This run uses the ASAP7 PDK with modified .lib files. The gates' delay, capacitance and power values were changed, so the results differ from those of the original ASAP7. The other PDK files (.lef, .gds, wire RC) are unchanged.

**src/rtl/mips_multicycle_core.sv**
```systemverilog
// ---------------------------------------------------------------------------
// mips_multicycle_core
//   Multi-cycle MIPS32 subset core. A central FSM steps each instruction
//   through FETCH -> DECODE -> EXEC -> {MEM} -> {WB}. One ALU is shared by all
//   states: it computes PC+4 in FETCH, the branch target in DECODE, and the
//   instruction result in EXEC. Instruction and data memories are reached
//   through req/ready handshakes, so either memory may insert wait states.
//
//   Optional feature macro: MIPS_CORE_ILLEGAL_HALT_EN
//     defined   : an unsupported encoding seen in DECODE parks the core in HALT
//                 (halted=1, no requests, no retire) until reset.
//     undefined : unsupported encodings retire as a NOP; halted is tied 0.
//
// Parameters
//   RESET_PC     PC loaded at reset
//   ADDR_W       width of imem_addr / dmem_addr (low bits of byte address)
// Ports
//   clock, reset                 rising-edge clock, async active-low reset
//   imem_req/addr/rdata/ready    instruction fetch handshake
//   dmem_req/we/addr/wdata/
//   dmem_rdata/ready             data load/store handshake
//   retire_valid, retire_pc      one-cycle pulse + PC of retiring instruction
//   halted                       core stopped on an illegal encoding
// ---------------------------------------------------------------------------
module mips_multicycle_core #(
    parameter logic [31:0] RESET_PC = 32'h0000_0000,
    parameter int unsigned ADDR_W   = 32
) (
    input  logic              clock,
    input  logic              reset,
    output logic              imem_req,
    output logic [ADDR_W-1:0] imem_addr,
    input  logic [31:0]       imem_rdata,
    input  logic              imem_ready,
    output logic              dmem_req,
    output logic              dmem_we,
    output logic [ADDR_W-1:0] dmem_addr,
    output logic [31:0]       dmem_wdata,
    input  logic [31:0]       dmem_rdata,
    input  logic              dmem_ready,
    output logic              retire_valid,
    output logic [31:0]       retire_pc,
    output logic              halted
);

`ifdef MIPS_CORE_ILLEGAL_HALT_EN
    localparam logic ILLEGAL_HALT = 1'b1;
`else
    localparam logic ILLEGAL_HALT = 1'b0;
`endif

    localparam logic [5:0] OP_RTYPE = 6'h00;
    localparam logic [5:0] OP_J     = 6'h02;
    localparam logic [5:0] OP_BEQ   = 6'h04;
    localparam logic [5:0] OP_BNE   = 6'h05;
    localparam logic [5:0] OP_ADDI  = 6'h08;
    localparam logic [5:0] OP_SLTI  = 6'h0A;
    localparam logic [5:0] OP_ANDI  = 6'h0C;
    localparam logic [5:0] OP_ORI   = 6'h0D;
    localparam logic [5:0] OP_LW    = 6'h23;
    localparam logic [5:0] OP_SW    = 6'h2B;

    localparam logic [5:0] FN_SLL = 6'h00;
    localparam logic [5:0] FN_SRL = 6'h02;
    localparam logic [5:0] FN_ADD = 6'h20;
    localparam logic [5:0] FN_SUB = 6'h22;
    localparam logic [5:0] FN_AND = 6'h24;
    localparam logic [5:0] FN_OR  = 6'h25;
    localparam logic [5:0] FN_SLT = 6'h2A;

    typedef enum logic [2:0] {
        S_FETCH, S_DECODE, S_EXEC, S_MEM, S_WB, S_HALT
    } state_e;

    typedef enum logic [2:0] {
        ALU_ADD, ALU_SUB, ALU_AND, ALU_OR, ALU_SLT, ALU_SLL, ALU_SRL
    } alu_op_e;

    state_e      state_q;
    logic [31:0] pc_q;
    logic [31:0] ir_q;
    logic [31:0] a_q;
    logic [31:0] b_q;
    logic [31:0] alu_q;
    logic [31:0] mdr_q;
    logic [31:0] retire_pc_q;
    logic [31:0] rf_q [32];

    // ---------------- instruction fields ----------------
    logic [5:0]  op;
    logic [5:0]  funct;
    logic [4:0]  rs;
    logic [4:0]  rt;
    logic [4:0]  rd;
    logic [4:0]  shamt;
    logic [15:0] imm;
    logic [25:0] jtgt;
    logic [31:0] imm_sext;
    logic [31:0] imm_zext;

    assign op       = ir_q[31:26];
    assign rs       = ir_q[25:21];
    assign rt       = ir_q[20:16];
    assign rd       = ir_q[15:11];
    assign shamt    = ir_q[10:6];
    assign funct    = ir_q[5:0];
    assign imm      = ir_q[15:0];
    assign jtgt     = ir_q[25:0];
    assign imm_sext = {{16{imm[15]}}, imm};
    assign imm_zext = {16'h0000, imm};

    // ---------------- decode ----------------
    logic is_r;
    logic is_alu_i;
    logic is_lw;
    logic is_sw;
    logic is_beq;
    logic is_bne;
    logic is_j;
    logic legal;

    always_comb begin
        is_r     = (op == OP_RTYPE) &&
                   (funct inside {FN_SLL, FN_SRL, FN_ADD, FN_SUB, FN_AND, FN_OR, FN_SLT});
        is_alu_i = op inside {OP_ADDI, OP_SLTI, OP_ANDI, OP_ORI};
        is_lw    = (op == OP_LW);
        is_sw    = (op == OP_SW);
        is_beq   = (op == OP_BEQ);
        is_bne   = (op == OP_BNE);
        is_j     = (op == OP_J);
        legal    = is_r || is_alu_i || is_lw || is_sw || is_beq || is_bne || is_j;
    end

    // ---------------- shared ALU ----------------
    alu_op_e     alu_op;
    logic [31:0] alu_a;
    logic [31:0] alu_b;
    logic [31:0] alu_y;

    always_comb begin
        alu_op = ALU_ADD;
        alu_a  = a_q;
        alu_b  = b_q;
        case (state_q)
            S_FETCH: begin
                alu_a = pc_q;
                alu_b = 32'd4;
            end
            S_DECODE: begin
                // PC already holds PC+4 here, so this is PC+4+(sext(imm)<<2)
                alu_a = pc_q;
                alu_b = {imm_sext[29:0], 2'b00};
            end
            S_EXEC: begin
                if (is_r) begin
                    case (funct)
                        FN_SUB:  alu_op = ALU_SUB;
                        FN_AND:  alu_op = ALU_AND;
                        FN_OR:   alu_op = ALU_OR;
                        FN_SLT:  alu_op = ALU_SLT;
                        FN_SLL:  alu_op = ALU_SLL;
                        FN_SRL:  alu_op = ALU_SRL;
                        default: alu_op = ALU_ADD;
                    endcase
                    // shifts act on rt by the shamt field
                    if (funct == FN_SLL || funct == FN_SRL) begin
                        alu_a = b_q;
                        alu_b = {27'd0, shamt};
                    end
                end else if (is_beq || is_bne) begin
                    alu_op = ALU_SUB;
                end else begin
                    alu_b = imm_sext;
                    case (op)
                        OP_SLTI: alu_op = ALU_SLT;
                        OP_ANDI: begin alu_op = ALU_AND; alu_b = imm_zext; end
                        OP_ORI:  begin alu_op = ALU_OR;  alu_b = imm_zext; end
                        default: alu_op = ALU_ADD;
                    endcase
                end
            end
            default: ;
        endcase
    end

    always_comb begin
        case (alu_op)
            ALU_SUB: alu_y = alu_a - alu_b;
            ALU_AND: alu_y = alu_a & alu_b;
            ALU_OR:  alu_y = alu_a | alu_b;
            ALU_SLT: alu_y = {31'd0, $signed(alu_a) < $signed(alu_b)};
            ALU_SLL: alu_y = alu_a << alu_b[4:0];
            ALU_SRL: alu_y = alu_a >> alu_b[4:0];
            default: alu_y = alu_a + alu_b;
        endcase
    end

    logic br_taken;
    assign br_taken = is_beq ? (alu_y == 32'd0) : (alu_y != 32'd0);

    logic [4:0]  wb_dst;
    logic [31:0] wb_data;
    assign wb_dst  = is_r ? rd : rt;
    assign wb_data = is_lw ? mdr_q : alu_q;

    // ---------------- central FSM ----------------
    always_ff @(posedge clock or negedge reset) begin
        if (!reset) begin
            state_q     <= S_FETCH;
            pc_q        <= RESET_PC;
            ir_q        <= '0;
            a_q         <= '0;
            b_q         <= '0;
            alu_q       <= '0;
            mdr_q       <= '0;
            retire_pc_q <= '0;
            for (int i = 0; i < 32; i++) rf_q[i] <= '0;
        end else begin
            case (state_q)
                S_FETCH: begin
                    if (imem_ready) begin
                        ir_q        <= imem_rdata;
                        retire_pc_q <= pc_q;
                        pc_q        <= alu_y;
                        state_q     <= S_DECODE;
                    end
                end
                S_DECODE: begin
                    a_q   <= rf_q[rs];
                    b_q   <= rf_q[rt];
                    alu_q <= alu_y;
                    if (legal)             state_q <= S_EXEC;
                    else if (ILLEGAL_HALT) state_q <= S_HALT;
                    else                   state_q <= S_FETCH;
                end
                S_EXEC: begin
                    if (is_beq || is_bne) begin
                        if (br_taken) pc_q <= alu_q;
                        state_q <= S_FETCH;
                    end else if (is_j) begin
                        pc_q    <= {pc_q[31:28], jtgt, 2'b00};
                        state_q <= S_FETCH;
                    end else if (is_lw || is_sw) begin
                        alu_q   <= alu_y;
                        state_q <= S_MEM;
                    end else begin
                        alu_q   <= alu_y;
                        state_q <= S_WB;
                    end
                end
                S_MEM: begin
                    if (dmem_ready) begin
                        if (is_sw) begin
                            state_q <= S_FETCH;
                        end else begin
                            mdr_q   <= dmem_rdata;
                            state_q <= S_WB;
                        end
                    end
                end
                S_WB: begin
                    if (wb_dst != 5'd0) rf_q[wb_dst] <= wb_data;
                    state_q <= S_FETCH;
                end
                S_HALT:  state_q <= S_HALT;
                default: state_q <= S_FETCH;
            endcase
        end
    end

    // ---------------- outputs ----------------
    // Reset parks the FSM in FETCH, so the fetch request is masked while
    // reset is held to keep every handshake output low.
    assign imem_req   = reset && (state_q == S_FETCH);
    assign imem_addr  = pc_q[ADDR_W-1:0];
    assign dmem_req   = (state_q == S_MEM);
    assign dmem_we    = dmem_req && is_sw;
    assign dmem_addr  = alu_q[ADDR_W-1:0];
    assign dmem_wdata = b_q;
    assign retire_pc  = retire_pc_q;

    assign retire_valid = (state_q == S_WB) ||
                          (state_q == S_EXEC && (is_beq || is_bne || is_j)) ||
                          (state_q == S_MEM && is_sw && dmem_ready) ||
                          (state_q == S_DECODE && !legal && !ILLEGAL_HALT);

`ifdef MIPS_CORE_ILLEGAL_HALT_EN
    assign halted = (state_q == S_HALT);
`else
    assign halted = 1'b0;
`endif

endmodule

```
**config.mk**
```make
export PLATFORM = asap7
export DESIGN_NAME = mips_multicycle_core
export DESIGN_NICKNAME = d
export VERILOG_FILES = /design/src/rtl/mips_multicycle_core.sv
export SDC_FILE = /design/constraint.sdc
export NUM_CORES = 2
export LEC_CHECK = 0
export ABC_AREA = 1
export ABC_CLOCK_PERIOD_IN_PS = 520
export BUFFER_PORTS_ARGS = -buffer_cell BUFx2_ASAP7_75t_R
export CAP_MARGIN = 20
export CORE_MARGIN = 1
export CORE_UTILIZATION = 40
export CORNER = TC
export DETAILED_ROUTE_END_ITERATION = 7
export GPL_ROUTABILITY_DRIVEN = 1
export SLEW_MARGIN = 15
export SYNTH_ARGS = -nofsm -noshare
export SYNTH_HDL_FRONTEND = slang
export SYNTH_SLANG_ARGS = --single-unit
export TC_NLDM_LIB_FILES = /design/modified/asap7sc7p5t_AO_RVT_TT_nldm_211120.lib /design/modified/asap7sc7p5t_INVBUF_RVT_TT_nldm_220122.lib /design/modified/asap7sc7p5t_OA_RVT_TT_nldm_211120.lib /design/modified/asap7sc7p5t_SIMPLE_RVT_TT_nldm_211120.lib /design/modified/asap7sc7p5t_SEQ_RVT_TT_nldm_220123.lib
```
**constraint.sdc**
```tcl
# times in ps, capacitances in fF
create_clock -name clock -period 520 [get_ports clock]
set_input_delay 0 -clock clock [delete_from_list [all_inputs] [get_ports clock]]
set_output_delay 0 -clock clock [all_outputs]
set_load 5 [all_outputs]
```
**asap7_excerpts/config.mk**
```make
# From asap7/config.mk (excerpt)
# A value set with ?= is a default, which the design's own settings replace.
export DONT_USE_CELLS          = *x1p*_ASAP7* *xp*_ASAP7*
export DONT_USE_CELLS          += SDF* ICG*
export IO_PLACER_H             ?= M4
export IO_PLACER_V             ?= M5
export PLACE_DENSITY ?= 0.60
export MIN_ROUTING_LAYER       ?= M2
export MIN_CLK_ROUTING_LAYER   ?= M4
export MAX_ROUTING_LAYER       ?= M7
```
**asap7_excerpts/tech.lef**
```lef
# From asap7/lef/asap7_tech_1x_201209.lef (excerpt)
LAYER M2
  TYPE ROUTING ;
  DIRECTION HORIZONTAL ;
  WIDTH 0.018 ;
  PITCH 0.045 0.036 ;
END M2
LAYER M3
  TYPE ROUTING ;
  DIRECTION VERTICAL ;
  PITCH 0.036 ;
  WIDTH 0.018 ;
END M3
LAYER M4
  TYPE ROUTING ;
  DIRECTION HORIZONTAL ;
  PITCH 0.048 ;
  WIDTH 0.024 ;
END M4
LAYER M5
  TYPE ROUTING ;
  DIRECTION VERTICAL ;
  PITCH 0.048 ;
  WIDTH 0.024 ;
END M5
LAYER M6
  TYPE ROUTING ;
  DIRECTION HORIZONTAL ;
  PITCH 0.064 ;
  WIDTH 0.032 ;
END M6
LAYER M7
  TYPE ROUTING ;
  DIRECTION VERTICAL ;
  PITCH 0.064 ;
  WIDTH 0.032 ;
  TYPE ROUTING ;
  DIRECTION VERTICAL ;
END M7
# From asap7/lef/asap7sc7p5t_28_R_1x_220121a.lef (excerpt)
SITE asap7sc7p5t
  CLASS CORE ;
  SIZE 0.054 BY 0.270 ;
END asap7sc7p5t
```
**asap7_excerpts/setRC.tcl**
```tcl
# From asap7/setRC.tcl (excerpt)
# kohm/um and fF/um, for estimates until the routed wires are extracted.
set_layer_rc -layer M2 -resistance 4.62311E-02 -capacitance 1.84542E-01
set_layer_rc -layer M3 -resistance 3.63251E-02 -capacitance 1.53955E-01
set_layer_rc -layer M4 -resistance 2.03083E-02 -capacitance 1.89434E-01
set_layer_rc -layer M5 -resistance 1.93005E-02 -capacitance 1.71593E-01
set_layer_rc -layer M6 -resistance 1.18619E-02 -capacitance 1.76146E-01
set_layer_rc -layer M7 -resistance 1.25311E-02 -capacitance 1.47030E-01
set_wire_rc -signal -resistance 3.23151E-02 -capacitance 1.73323E-01
set_wire_rc -clock -resistance 5.13971E-02 -capacitance 1.44549E-01
```
**asap7_excerpts/modified/cells.lib**
```liberty
/* modified .lib: these are not the original PDK's values */
/* Excerpt of the modified library that the flow read. Cells: for some kinds of gate, the type with
   the most total area after synthesis. It also covers part of the worst setup path after layout.
   Delay tables are given for some arcs of that path, cut to the rows and columns near its slews and
   loads. Of an arc's conditions, only those that set its delay on the path are kept. Further tables
   are examples, with their first few index points only. Units and nominal conditions, the same in
   each file, are given once. Everything else is left out. */
/* /design/modified/asap7sc7p5t_AO_RVT_TT_nldm_211120.lib (modified) */
library (asap7sc7p5t_AO_RVT_TT_nldm_211120) {
  delay_model : table_lookup;
  capacitive_load_unit (1,ff);
  leakage_power_unit : "1pW";
  time_unit : "1ps";
  voltage_unit : "1V";
  nom_voltage : 0.7;
  lu_table_template (delay_template_7x7_x1) {
    variable_1 : input_net_transition;
    variable_2 : total_output_net_capacitance;
  }
  power_lut_template (power_template_7x7_x1) {
    variable_1 : input_transition_time;
    variable_2 : total_output_net_capacitance;
  }
  cell (AO21x1_ASAP7_75t_R) {
    area : 0.08748;
    leakage_power () {
      value : 171.08;
    }
    pin (Y) {
      direction : output;
      function : "(A1 * A2) + (B)";
      internal_power () {
        related_pin : "B";
        when : "(!A1 * !A2)";
        rise_power (power_template_7x7_x1) {
          index_1 ("5, 10, 20");
          index_2 ("0.72, 1.44, 2.88");
          values ( \
            "0.0818683, 0.0851521, 0.0878405", \
            "0.0784987, 0.081597, 0.0843842", \
            "0.0751972, 0.0778084, 0.0813256" \
          );
        }
      }
    }
    pin (A1) {
      direction : input;
      capacitance : 0.728393;
    }
    pin (A2) {
      direction : input;
      capacitance : 0.746726;
    }
    pin (B) {
      direction : input;
      capacitance : 0.747665;
    }
  }
  cell (AOI22x1_ASAP7_75t_R) {
    area : 0.1458;
    pin (Y) {
      direction : output;
      function : "(!A1 * !B1) + (!A1 * !B2) + (!A2 * !B1) + (!A2 * !B2)";
      timing () {
        related_pin : "A2";
        timing_sense : negative_unate;
        timing_type : combinational;
        when : "(A1 * !B1 * B2)";
        cell_rise (delay_template_7x7_x1) {
          index_1 ("10, 20");
          index_2 ("1.44, 2.88, 5.76");
          values ( \
            "9.16545, 12.4734, 19.031", \
            "10.9611, 14.3034, 20.855" \
          );
        }
      }
    }
    pin (A1) {
      direction : input;
      capacitance : 1.40334;
    }
    pin (A2) {
      direction : input;
      capacitance : 1.57917;
    }
    pin (B1) {
      direction : input;
      capacitance : 1.28047;
    }
    pin (B2) {
      direction : input;
      capacitance : 1.46897;
    }
  }
}
/* /design/modified/asap7sc7p5t_INVBUF_RVT_TT_nldm_220122.lib (modified) */
library (asap7sc7p5t_INVBUF_RVT_TT_nldm_211120) {
  lu_table_template (delay_template_7x7_x1) {
    variable_1 : input_net_transition;
    variable_2 : total_output_net_capacitance;
  }
  cell (BUFx10_ASAP7_75t_R) {
    area : 0.20412;
    pin (Y) {
      direction : output;
      function : "A";
      timing () {
        related_pin : "A";
        timing_sense : positive_unate;
        timing_type : combinational;
        cell_rise (delay_template_7x7_x1) {
          index_1 ("40, 80");
          index_2 ("5.76, 11.52");
          values ( \
            "24.9844, 27.5201", \
            "31.9662, 34.622" \
          );
        }
      }
    }
    pin (A) {
      direction : input;
      capacitance : 1.19487;
    }
  }
  cell (BUFx2_ASAP7_75t_R) {
    area : 0.0729;
    leakage_power () {
      value : 124.148;
    }
    pin (Y) {
      direction : output;
      function : "A";
    }
    pin (A) {
      direction : input;
      capacitance : 0.528936;
    }
  }
  cell (INVx1_ASAP7_75t_R) {
    area : 0.04374;
    leakage_power () {
      value : 38.3691;
    }
    pin (Y) {
      direction : output;
      function : "!A";
      timing () {
        related_pin : "A";
        timing_sense : negative_unate;
        timing_type : combinational;
        cell_fall (delay_template_7x7_x1) {
          index_1 ("10, 20, 40");
          index_2 ("1.44, 2.88");
          values ( \
            "7.5181, 10.9792", \
            "9.89698, 13.6173", \
            "13.1887, 18.1916" \
          );
        }
      }
    }
    pin (A) {
      direction : input;
      capacitance : 0.743914;
    }
  }
}
/* /design/modified/asap7sc7p5t_OA_RVT_TT_nldm_211120.lib (modified) */
library (asap7sc7p5t_OA_RVT_TT_nldm_211120) {
  lu_table_template (delay_template_7x7_x1) {
    variable_1 : input_net_transition;
    variable_2 : total_output_net_capacitance;
  }
  cell (OA21x2_ASAP7_75t_R) {
    area : 0.10206;
    leakage_power () {
      value : 144.036;
    }
    pin (Y) {
      direction : output;
      function : "(A1 * B) + (A2 * B)";
    }
    pin (A1) {
      direction : input;
      capacitance : 0.676714;
    }
    pin (A2) {
      direction : input;
      capacitance : 0.713567;
    }
    pin (B) {
      direction : input;
      capacitance : 0.698638;
    }
  }
  cell (OAI21x1_ASAP7_75t_R) {
    area : 0.11664;
    pin (Y) {
      direction : output;
      function : "(!A1 * !A2) + (!B)";
      timing () {
        related_pin : "B";
        timing_sense : negative_unate;
        timing_type : combinational;
        when : "(!A1 * A2)";
        cell_fall (delay_template_7x7_x1) {
          index_1 ("5, 10, 20");
          index_2 ("1.44, 2.88");
          values ( \
            "7.58828, 10.6374", \
            "8.67422, 11.7543", \
            "10.9546, 14.1423" \
          );
        }
      }
    }
    pin (A1) {
      direction : input;
      capacitance : 1.35713;
    }
    pin (A2) {
      direction : input;
      capacitance : 1.16205;
    }
    pin (B) {
      direction : input;
      capacitance : 1.52584;
    }
  }
}
/* /design/modified/asap7sc7p5t_SIMPLE_RVT_TT_nldm_211120.lib (modified) */
library (asap7sc7p5t_SIMPLE_RVT_TT_nldm_211120) {
  lu_table_template (delay_template_7x7_x1) {
    variable_1 : input_net_transition;
    variable_2 : total_output_net_capacitance;
  }
  power_lut_template (power_template_7x7_x1) {
    variable_1 : input_transition_time;
    variable_2 : total_output_net_capacitance;
  }
  cell (AND2x2_ASAP7_75t_R) {
    area : 0.08748;
    pin (Y) {
      direction : output;
      function : "(A * B)";
      timing () {
        related_pin : "B";
        timing_sense : positive_unate;
        timing_type : combinational;
        cell_rise (delay_template_7x7_x1) {
          index_1 ("5, 10");
          index_2 ("1.44, 2.88");
          values ( \
            "13.5712, 16.0998", \
            "14.7294, 17.2532" \
          );
        }
      }
    }
    pin (A) {
      direction : input;
      capacitance : 0.517159;
    }
    pin (B) {
      direction : input;
      capacitance : 0.563165;
    }
  }
  cell (AND3x1_ASAP7_75t_R) {
    area : 0.08748;
    leakage_power () {
      value : 83.6308;
    }
    pin (Y) {
      direction : output;
      function : "(A * B * C)";
    }
    pin (A) {
      direction : input;
      capacitance : 0.631038;
    }
    pin (B) {
      direction : input;
      capacitance : 0.591726;
    }
    pin (C) {
      direction : input;
      capacitance : 0.59095;
    }
  }
  cell (MAJx2_ASAP7_75t_R) {
    area : 0.13122;
    leakage_power () {
      value : 241.868;
    }
    pin (Y) {
      direction : output;
      function : "(A * B) + (A * C) + (B * C)";
      timing () {
        related_pin : "A";
        timing_sense : positive_unate;
        timing_type : combinational;
        cell_rise (delay_template_7x7_x1) {
          index_1 ("5, 10");
          index_2 ("1.44, 2.88, 5.76");
          values ( \
            "15.0465, 17.7164, 22.2498", \
            "16.0707, 18.7354, 23.2685" \
          );
        }
      }
    }
    pin (A) {
      direction : input;
      capacitance : 0.770927;
    }
    pin (B) {
      direction : input;
      capacitance : 1.45475;
    }
    pin (C) {
      direction : input;
      capacitance : 1.23712;
    }
  }
  cell (NAND2x1_ASAP7_75t_R) {
    area : 0.08748;
    leakage_power () {
      value : 71.1637;
    }
    pin (Y) {
      direction : output;
      function : "(!A) + (!B)";
      internal_power () {
        related_pin : "B";
        rise_power (power_template_7x7_x1) {
          index_1 ("5, 10");
          index_2 ("0.72, 1.44, 2.88");
          values ( \
            "0.133788, 0.13911, 0.14342", \
            "0.128524, 0.132694, 0.137517" \
          );
        }
      }
    }
    pin (A) {
      direction : input;
      capacitance : 1.0991;
    }
    pin (B) {
      direction : input;
      capacitance : 1.09927;
    }
  }
  cell (NAND2x2_ASAP7_75t_R) {
    area : 0.1458;
    pin (Y) {
      direction : output;
      function : "(!A) + (!B)";
      timing () {
        related_pin : "A";
        timing_sense : negative_unate;
        timing_type : combinational;
        cell_rise (delay_template_7x7_x1) {
          index_1 ("10, 20, 40");
          index_2 ("2.88, 5.76, 11.52");
          values ( \
            "9.74753, 13.5785, 21.0429", \
            "12.1485, 15.9483, 23.4309", \
            "16.4342, 20.856, 28.4172" \
          );
        }
      }
    }
    pin (A) {
      direction : input;
      capacitance : 2.13348;
    }
    pin (B) {
      direction : input;
      capacitance : 2.26387;
    }
  }
  cell (NOR2x1_ASAP7_75t_R) {
    area : 0.08748;
    leakage_power () {
      value : 53.3408;
    }
    pin (Y) {
      direction : output;
      function : "(!A * !B)";
    }
    pin (A) {
      direction : input;
      capacitance : 0.931265;
    }
    pin (B) {
      direction : input;
      capacitance : 0.945977;
    }
  }
  cell (NOR2x2_ASAP7_75t_R) {
    area : 0.1458;
    pin (Y) {
      direction : output;
      function : "(!A * !B)";
      timing () {
        related_pin : "A";
        timing_sense : negative_unate;
        timing_type : combinational;
        cell_rise (delay_template_7x7_x1) {
          index_1 ("10, 20, 40");
          index_2 ("1.44, 2.88");
          values ( \
            "10.3853, 13.1491", \
            "12.6438, 15.7309", \
            "15.6583, 19.364" \
          );
        }
      }
    }
    pin (A) {
      direction : input;
      capacitance : 1.79563;
    }
    pin (B) {
      direction : input;
      capacitance : 1.90727;
    }
  }
  cell (OR3x1_ASAP7_75t_R) {
    area : 0.08748;
    leakage_power () {
      value : 129.41;
    }
    pin (Y) {
      direction : output;
      function : "(A) + (B) + (C)";
      timing () {
        related_pin : "A";
        timing_sense : positive_unate;
        timing_type : combinational;
        cell_rise (delay_template_7x7_x1) {
          index_1 ("5, 10, 20");
          index_2 ("0.72, 1.44");
          values ( \
            "12.5064, 15.3831", \
            "14.0816, 16.9528", \
            "16.7841, 19.6623" \
          );
        }
      }
    }
    pin (A) {
      direction : input;
      capacitance : 0.798537;
    }
    pin (B) {
      direction : input;
      capacitance : 0.746634;
    }
    pin (C) {
      direction : input;
      capacitance : 0.74702;
    }
  }
  cell (TIEHIx1_ASAP7_75t_R) {
    area : 0.04374;
    leakage_power () {
      value : 1.06974;
    }
    pin (H) {
      direction : output;
      function : "1";
    }
  }
  cell (XOR2x2_ASAP7_75t_R) {
    area : 0.16038;
    leakage_power () {
      value : 344.585;
    }
    pin (Y) {
      direction : output;
      function : "(A * !B) + (!A * B)";
      timing () {
        related_pin : "A";
        timing_sense : positive_unate;
        timing_type : combinational;
        when : "!B";
        cell_rise (delay_template_7x7_x1) {
          index_1 ("5, 10");
          index_2 ("1.44, 2.88");
          values ( \
            "18.5898, 21.7426", \
            "19.5633, 22.7139" \
          );
        }
      }
    }
    pin (A) {
      direction : input;
      capacitance : 1.2155;
    }
    pin (B) {
      direction : input;
      capacitance : 1.28308;
    }
  }
}
/* /design/modified/asap7sc7p5t_SEQ_RVT_TT_nldm_220123.lib (modified) */
library (asap7sc7p5t_SEQ_RVT_TT_nldm_220123) {
  lu_table_template (delay_template_7x7) {
    variable_1 : input_net_transition;
    variable_2 : total_output_net_capacitance;
  }
  power_lut_template (passive_power_template_7x1) {
    variable_1 : input_transition_time;
  }
  cell (DFFASRHQNx1_ASAP7_75t_R) {
    area : 0.37908;
    leakage_power () {
      value : 190.446;
    }
    pin (QN) {
      direction : output;
      function : "IQN";
      timing () {
        related_pin : "CLK";
        timing_sense : non_unate;
        timing_type : rising_edge;
        cell_fall (delay_template_7x7) {
          index_1 ("10, 20");
          index_2 ("2.88, 5.76");
          values ( \
            "44.8145, 53.5434", \
            "46.999, 55.7295" \
          );
        }
      }
    }
    pin (CLK) {
      direction : input;
      capacitance : 0.476786;
      internal_power () {
        when : "(!D * !RESETN * !SETN * !QN)";
        rise_power (passive_power_template_7x1) {
          index_1 ("5, 10, 20");
          values ( \
            "0.312406, 0.309006, 0.303297" \
          );
        }
      }
    }
    pin (D) {
      direction : input;
      capacitance : 0.578529;
    }
    pin (RESETN) {
      direction : input;
      capacitance : 0.761984;
    }
    pin (SETN) {
      direction : input;
      capacitance : 1.11183;
    }
    ff (IQN,IQNN) {
      clear : "!SETN";
      clocked_on : "CLK";
      next_state : "!D";
      preset : "!RESETN";
    }
  }
}
```
(results with the modified .lib)
Word level (Yosys, flattened, before mapping)
Index checks and enable logic that the tools add are counted.
{"block": "totals", "elab_cells": 172, "regBits": 1251, "output_inout_bits": 133}
{"block": "op_classes", "bitwise_logic": 6, "shifts": 2, "magnitude_cmp": 5, "n_eq_ne": 34, "mux": 42, "reduce_logical": 40, "n_addsub": 2}
{"operator": "$bwmux 1024", "count": 1}
{"operator": "$mux 32", "count": 17}
{"operator": "$bmux 32 s5", "count": 2}
{"operator": "$pmux 32 s2", "count": 3}
{"operator": "$pmux 32 s6", "count": 1}
{"operator": "$demux 32 s5", "count": 1}
{"operator": "$pmux 32 s3", "count": 1}
{"operator": "$eq 6x6->1 const B", "count": 7}
{"operator": "$add 32x32->32", "count": 1}
{"operator": "$and 32x32->32", "count": 1}
{"operator": "$logic_not 32->1", "count": 1}
{"operator": "$lt 32x32->1", "count": 1}
{"operator": "$or 32x32->32", "count": 1}
{"operator": "$reduce_bool 32->1", "count": 1}
{"operator": "$shl 32x5->32", "count": 1}
{"operator": "$shr 32x5->32", "count": 1}
{"operator": "$sub 32x32->32", "count": 1}
{"operator": "$mux 28", "count": 1}
{"operator": "$mux 3", "count": 9}
{"operator": "$eq 6x4->1 const B", "count": 4}
{"operator": "$ge 6x6->1 const B", "count": 3}
{"operator": "$not 5->6", "count": 3}
{"operator": "$pmux 3 s6", "count": 1}
{"operator": "$eq 3x3->1 const B", "count": 5}
{"operator": "28 further kinds", "count": 63}

Longest topological paths before layout
{"block": "logic_depth", "word_depth": 13, "mapped_depth": 38, "ltp_nobuf": 35}

Worst setup path before layout
OpenSTA, ideal clock, no wires.
{"block": "synth_timing", "kind": "reg-to-reg", "from": "reg state_q[0]", "to": "reg pc_q[0], in the netlist imem_addr[0]", "setup_time_ps": 12.1, "path_buffers": 5, "period_less_slack_ps": 583.7, "slack_ps": -63.7, "required_time_ps": 507.9, "arrival_time_ps": 571.5, "path_stages_with_launch": 38, "cell_sequence": "DFFASRHQNx1 -> INVx1 -> AND3x1 -> BUFx3 -> NAND2x1 -> AND2x2 -> BUFx6f -> OAI21x1 -> BUFx2 -> AOI21x1 -> NAND2x1 -> NAND2x2 -> NAND2x1 -> NOR2x2 -> NAND2x1 -> OR2x2 -> AO21x2 -> NAND2x1 -> [... 2 more ...] -> FAx1 -> AND4x1 -> AOI211x1 -> NAND2x1 -> AO21x1 -> AOI21x1 -> NAND2x1 -> AO21x1 -> NOR2x1 -> NAND3x1 -> NOR2x1 -> NAND3x1 -> AOI21x1 -> AOI21x1 -> BUFx12f -> BUFx12f -> NAND2x1 -> NAND2x1"}
{"block": "synth_between", "elab_chain_len": 9, "word_cells_on_any_way": 31}
{"element": "from (decl)", "line": "79", "text": "state_e state_q;"}
{"element": "from (signal assigned)", "line": "209", "text": "state_q <= S_FETCH;"}
{"element": "from (signal assigned)", "line": "225", "text": "state_q <= S_DECODE;"}
{"element": "from (signal assigned)", "line": "232", "text": "if (legal) state_q <= S_EXEC;"}
{"element": "$eq 3x1->1 / $logic_not 3->1 (equally long branches)", "line": "144, 219"}
{"element": "$reduce_or 2->1 (no source line)"}
{"element": "$pmux 32 s2", "line": "144", "text": "case (state_q)"}
{"element": "$add 32x32->32 (tied with other cells)", "line": "194", "text": "default: alu_y = alu_a + alu_b;"}
{"element": "$pmux 32 s6", "line": "187", "text": "case (alu_op)"}
{"element": "$reduce_bool 32->1 / $logic_not 32->1 (equally long branches)", "line": "199", "text": "assign br_taken = is_beq ? (alu_y == 32'd0) : (alu_y != 32'd0);"}
{"element": "$mux 1", "line": "199"}
{"element": "$ne 3x3->1 (no source line)"}
{"element": "$reduce_and 4->1 (no source line)"}
{"element": "to (signal assigned)", "line": "224", "text": "pc_q <= alu_y;"}
{"element": "to (signal assigned)", "line": "238", "text": "if (br_taken) pc_q <= alu_q;"}
{"element": "to (signal assigned)", "line": "241", "text": "pc_q <= {pc_q[31:28], jtgt, 2'b00};"}
{"element": "to (decl)", "line": "80", "text": "logic [31:0] pc_q;"}
Parallel ways exist; a longest one is shown, timed or not. The select of a mux whose other input is x is not followed.
A chain may end at the register's enable or synchronous reset.

Worst setup path in the final report
{"block": "layout_timing", "from": "reg state_q[1]", "to": "reg pc_q[9], in the netlist imem_addr[9]"}
Same word-level chain as after synthesis.

Cells and area after synthesis, for the excerpt's cell types
{"lib_cell": "DFFASRHQNx1", "count": 1219, "area_um2": 462.099}
{"lib_cell": "AO21x1", "count": 2479, "area_um2": 216.863}
{"lib_cell": "NAND2x1", "count": 1566, "area_um2": 136.994}
{"lib_cell": "OA21x2", "count": 913, "area_um2": 93.181}
{"lib_cell": "BUFx2", "count": 855, "area_um2": 62.330}
{"lib_cell": "OAI21x1", "count": 443, "area_um2": 51.672}
{"lib_cell": "AND3x1", "count": 397, "area_um2": 34.730}
{"lib_cell": "INVx1", "count": 611, "area_um2": 26.725}
{"lib_cell": "NOR2x1", "count": 227, "area_um2": 19.858}
{"lib_cell": "AND2x2", "count": 166, "area_um2": 14.522}
{"lib_cell": "AOI22x1", "count": 39, "area_um2": 5.686}
{"lib_cell": "NAND2x2", "count": 32, "area_um2": 4.666}
{"lib_cell": "NOR2x2", "count": 7, "area_um2": 1.021}
{"lib_cell": "MAJx2", "count": 7, "area_um2": 0.919}
{"lib_cell": "OR3x1", "count": 10, "area_um2": 0.875}
{"lib_cell": "XOR2x2", "count": 3, "area_um2": 0.481}
{"lib_cell": "TIEHIx1", "count": 1, "area_um2": 0.044}
{"lib_cell": "other types (29)", "count": 1000, "area_um2": 130.126}
{"lib_cell": "all cells", "count": 9975, "area_um2": 1262.788}

Cell delays on the worst setup path of the routed design
Extracted parasitics: loads include the wires, and delays are computed at the effective capacitance, not at the whole load.
{"block": "layout_launch", "kind": "reg-to-reg", "launch_clk_at_ps": 79.3}
{"lib_cell": "DFFASRHQNx1", "pins": "CLK->QN", "edge_in_out": "rise->fall", "wire_delay_in_ps": 0.0, "in_slew_ps": 13.2, "load_cap_fF": 3.63, "arc_delay_ps": 47.6}
{"lib_cell": "INVx2", "pins": "A->Y", "edge_in_out": "fall->rise", "wire_delay_in_ps": 0.4, "in_slew_ps": 28.8, "load_cap_fF": 3.37, "arc_delay_ps": 13.4}
{"lib_cell": "AO21x1", "pins": "A2->Y", "edge_in_out": "rise->rise", "wire_delay_in_ps": 0.2, "in_slew_ps": 16.3, "load_cap_fF": 4.79, "arc_delay_ps": 21.1}
{"lib_cell": "BUFx3", "pins": "A->Y", "edge_in_out": "rise->rise", "wire_delay_in_ps": 0.3, "in_slew_ps": 28.0, "load_cap_fF": 20.15, "arc_delay_ps": 31.4}
{"lib_cell": "BUFx6f", "pins": "A->Y", "edge_in_out": "rise->rise", "wire_delay_in_ps": 13.9, "in_slew_ps": 69.7, "load_cap_fF": 3.42, "arc_delay_ps": 24.1}
{"lib_cell": "AND2x2", "pins": "B->Y", "edge_in_out": "rise->rise", "wire_delay_in_ps": 0.1, "in_slew_ps": 9.2, "load_cap_fF": 2.35, "arc_delay_ps": 16.1}
{"lib_cell": "INVx1", "pins": "A->Y", "edge_in_out": "rise->fall", "wire_delay_in_ps": 0.2, "in_slew_ps": 11.2, "load_cap_fF": 1.63, "arc_delay_ps": 8.2}
{"lib_cell": "AOI22x1", "pins": "A2->Y", "edge_in_out": "fall->rise", "wire_delay_in_ps": 0.1, "in_slew_ps": 10.4, "load_cap_fF": 3.31, "arc_delay_ps": 13.4}
{"lib_cell": "NAND2x2", "pins": "B->Y", "edge_in_out": "rise->fall", "wire_delay_in_ps": 0.3, "in_slew_ps": 22.7, "load_cap_fF": 2.92, "arc_delay_ps": 8.9}
{"lib_cell": "NAND2x2", "pins": "A->Y", "edge_in_out": "fall->rise", "wire_delay_in_ps": 0.2, "in_slew_ps": 10.4, "load_cap_fF": 4.57, "arc_delay_ps": 12.0}
{"lib_cell": "NAND2x2", "pins": "B->Y", "edge_in_out": "rise->fall", "wire_delay_in_ps": 0.3, "in_slew_ps": 17.7, "load_cap_fF": 3.53, "arc_delay_ps": 8.7}
{"lib_cell": "NOR2x2", "pins": "A->Y", "edge_in_out": "fall->rise", "wire_delay_in_ps": 0.4, "in_slew_ps": 11.0, "load_cap_fF": 2.71, "arc_delay_ps": 13.0}
{"lib_cell": "[... 10 more ...]"}
{"lib_cell": "OA21x2", "pins": "B->Y", "edge_in_out": "rise->rise", "wire_delay_in_ps": 0.1, "in_slew_ps": 12.4, "load_cap_fF": 2.08, "arc_delay_ps": 18.2}
{"lib_cell": "OAI21x1", "pins": "B->Y", "edge_in_out": "rise->fall", "wire_delay_in_ps": 0.3, "in_slew_ps": 11.5, "load_cap_fF": 2.57, "arc_delay_ps": 11.2}
{"lib_cell": "AOI21x1", "pins": "B->Y", "edge_in_out": "fall->rise", "wire_delay_in_ps": 0.7, "in_slew_ps": 16.5, "load_cap_fF": 2.07, "arc_delay_ps": 11.1}
{"lib_cell": "AND2x2", "pins": "A->Y", "edge_in_out": "rise->rise", "wire_delay_in_ps": 0.1, "in_slew_ps": 15.0, "load_cap_fF": 1.40, "arc_delay_ps": 15.3}
{"lib_cell": "NAND2x1", "pins": "B->Y", "edge_in_out": "rise->fall", "wire_delay_in_ps": 0.2, "in_slew_ps": 8.2, "load_cap_fF": 2.00, "arc_delay_ps": 7.3}
{"lib_cell": "NOR2x2", "pins": "B->Y", "edge_in_out": "fall->rise", "wire_delay_in_ps": 0.2, "in_slew_ps": 12.0, "load_cap_fF": 3.11, "arc_delay_ps": 13.1}
{"lib_cell": "AO31x2", "pins": "A2->Y", "edge_in_out": "rise->rise", "wire_delay_in_ps": 0.3, "in_slew_ps": 18.1, "load_cap_fF": 1.56, "arc_delay_ps": 14.1}
{"lib_cell": "AOI21x1", "pins": "A2->Y", "edge_in_out": "rise->fall", "wire_delay_in_ps": 0.2, "in_slew_ps": 8.4, "load_cap_fF": 2.44, "arc_delay_ps": 7.8}
{"lib_cell": "AOI21x1", "pins": "A2->Y", "edge_in_out": "fall->rise", "wire_delay_in_ps": 0.5, "in_slew_ps": 17.7, "load_cap_fF": 7.40, "arc_delay_ps": 21.0}
{"lib_cell": "BUFx10", "pins": "A->Y", "edge_in_out": "rise->rise", "wire_delay_in_ps": 4.0, "in_slew_ps": 45.8, "load_cap_fF": 10.78, "arc_delay_ps": 26.6}
{"lib_cell": "NAND2x1", "pins": "B->Y", "edge_in_out": "rise->fall", "wire_delay_in_ps": 4.4, "in_slew_ps": 20.5, "load_cap_fF": 1.24, "arc_delay_ps": 8.0}
{"lib_cell": "NAND2x1", "pins": "B->Y", "edge_in_out": "fall->rise", "wire_delay_in_ps": 0.1, "in_slew_ps": 9.2, "load_cap_fF": 0.77, "arc_delay_ps": 6.5}
{"block": "layout_path_end", "arrival_time_ps": 632.7, "required_time_ps": 588.0, "slack_ps": -44.8}

(results with the modified .lib)
==> metrics.csv <==
stage,metric,value,unit
route,wl_m2,14800,µm
sta,setup_violations,32,
sta,rsz0062_at_grt,true,
route,firstDrtPassIters,6,
worst_setup_path,path_class,reg -> reg,
sta,setup_slack,-44.8,ps
sta,drv_slew,0,
sta,finalHoldViolCount,0,
logic_synthesis,yosysTopAreaCell,DFFASRHQNx1,
route,drt-total-wl,48400,µm
clocking,cts_buffers,74,
route,drtIter0Drc,2947,
sta,period_share,109,%
logic_synthesis,synth_top_cell_area_share,36.6,%
outcome,status,"finished, violations left",
logic_synthesis,synth.distinct_cells,46,
floorplan,start_util,40.2,%
pwr,ir_worst_vdd,7.76,mV
worst_setup_path,start_kind,flop,
worst_setup_path,cp_common_cell,NAND2x1,
route,ant_nets,0,
worst_setup_path,critPathArrivalTime,633,ps
clocking,root_buffer,BUFx16f,
worst_setup_path,cp.required,588,ps
floorplan,die_w,58.2,µm
run,maxCapViolations,0,
floorplan,io_pins,201,
placed_design,gp_congestion,0.703,
route,num_vias,113000,
placed_design,io_buffers,199,
clocking,clkSlewWorstSetupHoldPaths,13,ps
logic_synthesis,syn_area,1260,µm²
outcome,violations,setup timing,
logic_synthesis,synth-seq-area-share,36.6,%
sta,fin_crit,565,ps
worst_setup_path,crit_slowest_cell,DFFASRHQNx1,
clocking,clk_latency,90,ps
global_route,grt_start_max_net_pins,142,
worst_setup_path,r2r_setup_slack,-45,ps
global_route,grt_usage,16.4,%
logic_synthesis,synthTopCellsByCount,"AO21x1, NAND2x1, DFFASRHQNx1",
clocking,cts.sinks,1219,
floorplan,core,3140,µm²
route,wl_per_cell,3.85,µm
worst_setup_path,crit_path_end_kind,flop,
global_route,grt_pass1_vias,94900,
logic_synthesis,synthTopCellsByArea,"DFFASRHQNx1, AO21x1, NAND2x1",
logic_synthesis,synth-async-reset-ratio,100,%
floorplan,die_area,3390,µm²
clocking,cts_max_level,3,
logic_synthesis,syn-instance-count,9975,
sta,fin_hold_ws,19.1,ps
sta,fin_skew,16.1,ps
sta,fin_tns_setup,-1309,ps
global_route,grt_first_pass_wirelength,66500,µm
sta,slew_headroom,1.90,%
route,wl_m4,8020,µm
logic_synthesis,synth_ff_type,DFFASRHQNx1,
final_layout,layout.nets,12000,
final_layout,layout-drive-gt1-share,24.2,%
final_layout,diodes,0,
final_layout,area_growth,14.5,%
logic_synthesis,syn_area_per_cell,0.127,µm²
sta,fmax,1.77,GHz
placed_design,dpl.hpwl,32700,µm
logic_synthesis,synth-seq-cells,1219,
floorplan,die_y,58.2,µm
pwr,power_density,13700,nW/µm²
worst_setup_path,critPathMaxStageDelay,48,ps
route,remaining_drc_errors,0,
clocking,clk_path_buf_depth,3,
logic_synthesis,yosysMostFrequentCell,AO21x1,
worst_hold_path,hp-class,in -> reg,
logic_synthesis,ys_warn_count,1,
floorplan,fp-row-count,207,
sta,worst_slew_pin_slew,314,ps
global_route,overflow,0,
worst_setup_path,cp_max_fo,21,
pwr,p_leak,1100,nW
clocking,cts_tree,done,
route,wl_m3,22900,µm
route,routed_via_density,8.98,
## cell families (layout without fill, tap and decap cells)
| logic type | Yosys count | in the layout | synth area share, % |
|---|---|---|---|
| AOI/OAI and AO/OA | 4704 | 4704 | 37.6 |
| and+or+nand+nor | 2492 | 2492 | 17.9 |
| buffers and inverters | 1544 | 2310 | 7.74 |
| DFF | 1219 | 1219 | 36.6 |
| adders and majority gates | 10 | 10 | 0.121 |
| xor gates and xnor gates | 4 | 4 | 0.0508 |
| other | 2 | 1220 | 0.00693 |
## stage by stage
step / instance area [µm²] / instances / setup WS (ps) / util (%) / power, mW
detailed placement: 1370 / 12000 / -38.9 / 43.6 / 17.1
global route: 1450 / 12600 / -63.7 / 46.1 / 20.2
finish: 1450 / 12600 / -44.8 / 46.1 / 19.8
CTS: 1440 / 12600 / -29.6 / 46.0 / 19.5
floorplan: 1320 / 11200 / -47.6 / - / 14.0
global placement: 1370 / 12000 / -33.3 / 43.6 / 17.0
## worst max-delay path, delay by kind of cell (launching register included)
| kind | cells | cell delay, ps |
|---|---|---|
| adder cells (fa/ha/maj) | 2 | 47 |
| flip-flops | 1 | 48 |
| AO/OA/AOI/OAI | 12 | 172 |
| buffers and inverters | 6 | 113 |
| AND/OR/NAND/NOR | 13 | 145 |
## area by class of cell
type,count,area (µm²)
sequential,1219,462
multi-input combinational,7210,705
inverter,626,28.1
clock buffer,99,37.0
fill,15600,1690
clock inverter,34,4.05
timing repair buffer,1551,138
tie,1220,53.4
tap,623,18.2
## layer usage
layer,GRT usage (%),vias to the layer above,part of all wire (%)
M7,0.272,-,0.19
M6,0.485,19,0.39
M5,5.08,71,5.0
M4,6.97,1174,17
M3,32.7,11400,47
M2,35.4,63200,31
M1,-,37100,-
## cells in the final DEF, fill, tap and decap left out, types with 5 or more instances in the layout
| master | Yosys | final |
|---|---|---|
| AND2x2 | 166 | 164 |
| AND3x1 | 397 | 393 |
| AO21x1 | 2479 | 2479 |
| AO221x1 | 259 | 259 |
| AO22x1 | 9 | 9 |
| AO31x2 | 8 | 8 |
| AO32x1 | 104 | 104 |
| AOI211x1 | 13 | 13 |
| AOI21x1 | 418 | 418 |
| AOI221x1 | 5 | 5 |
| AOI22x1 | 39 | 39 |
| BUFx10 | 0 | 14 |
| BUFx2 | 855 | 661 |
| BUFx24 | 0 | 84 |
| BUFx3 | 31 | 728 |
| BUFx4f | 5 | 12 |
| BUFx6f | 19 | 146 |
| DFFASRHQNx1 | 1219 | 1219 |
| INVx1 | 611 | 593 |
| INVx2 | 12 | 41 |
| INVx3 | 2 | 11 |
| INVx4 | 1 | 5 |
| MAJx2 | 7 | 7 |
| NAND2x1 | 1566 | 1547 |
| NAND2x2 | 32 | 51 |
| NAND3x1 | 78 | 78 |
| NOR2x1 | 227 | 223 |
| NOR2x2 | 7 | 11 |
| OA211x2 | 10 | 10 |
| OA21x2 | 913 | 913 |
| OAI21x1 | 443 | 443 |
| OR3x1 | 10 | 10 |
| TIEHIx1 | 1 | 1219 |
## where the power goes
part / leakage (nW) / internal (mW) / total (mW) / switching (mW)
sequential: 118 / 3.52 / 4.25 / 0.727
clock: 57.1 / 1.14 / 2.27 / 1.13
combinational: 929 / 4.36 / 13.3 / 8.92
## flip-flops by register name, indices dropped and copies added, names as in the netlist
register and flops:
mdr_q 32, dmem_addr 32, state_q 3, retire_pc 32
imem_addr 32, ir_q 32, a_q 32, rf_q 992
dmem_wdata 32
## worst paths after layout
path                                             start                  endpoint  cells past startpoint
min in group asynchronous                        reset     rf_q[309]$_DFFE_PN0P_                      7
worst min register to register     a_q[31]$_DFFE_PN0P_       a_q[31]$_DFFE_PN0P_                      1
worst max-delay path            state_q[1]$_DFFE_PN0P_  imem_addr[9]$_DFFE_PN0P_                     33
worst max register to register  state_q[1]$_DFFE_PN0P_  imem_addr[9]$_DFFE_PN0P_                     33
worst min-delay path                     imem_rdata[3]       ir_q[3]$_DFFE_PN0P_                      8
max in group asynchronous                        reset     rf_q[477]$_DFFE_PN0P_                      8
## repair_timing
item / 4_1_cts / 5_1_grt
gates cloned: 4 / 0
endpoints found under the setup margin: 32 / 32
pin swaps: 8 / 1
hold endpoints to repair: 177 / 0
hold buffers: 453 / 0
resized for setup: 23 / 4
setup buffers: 5 / 7
Note: power is estimated with default switching activity, not from simulation.
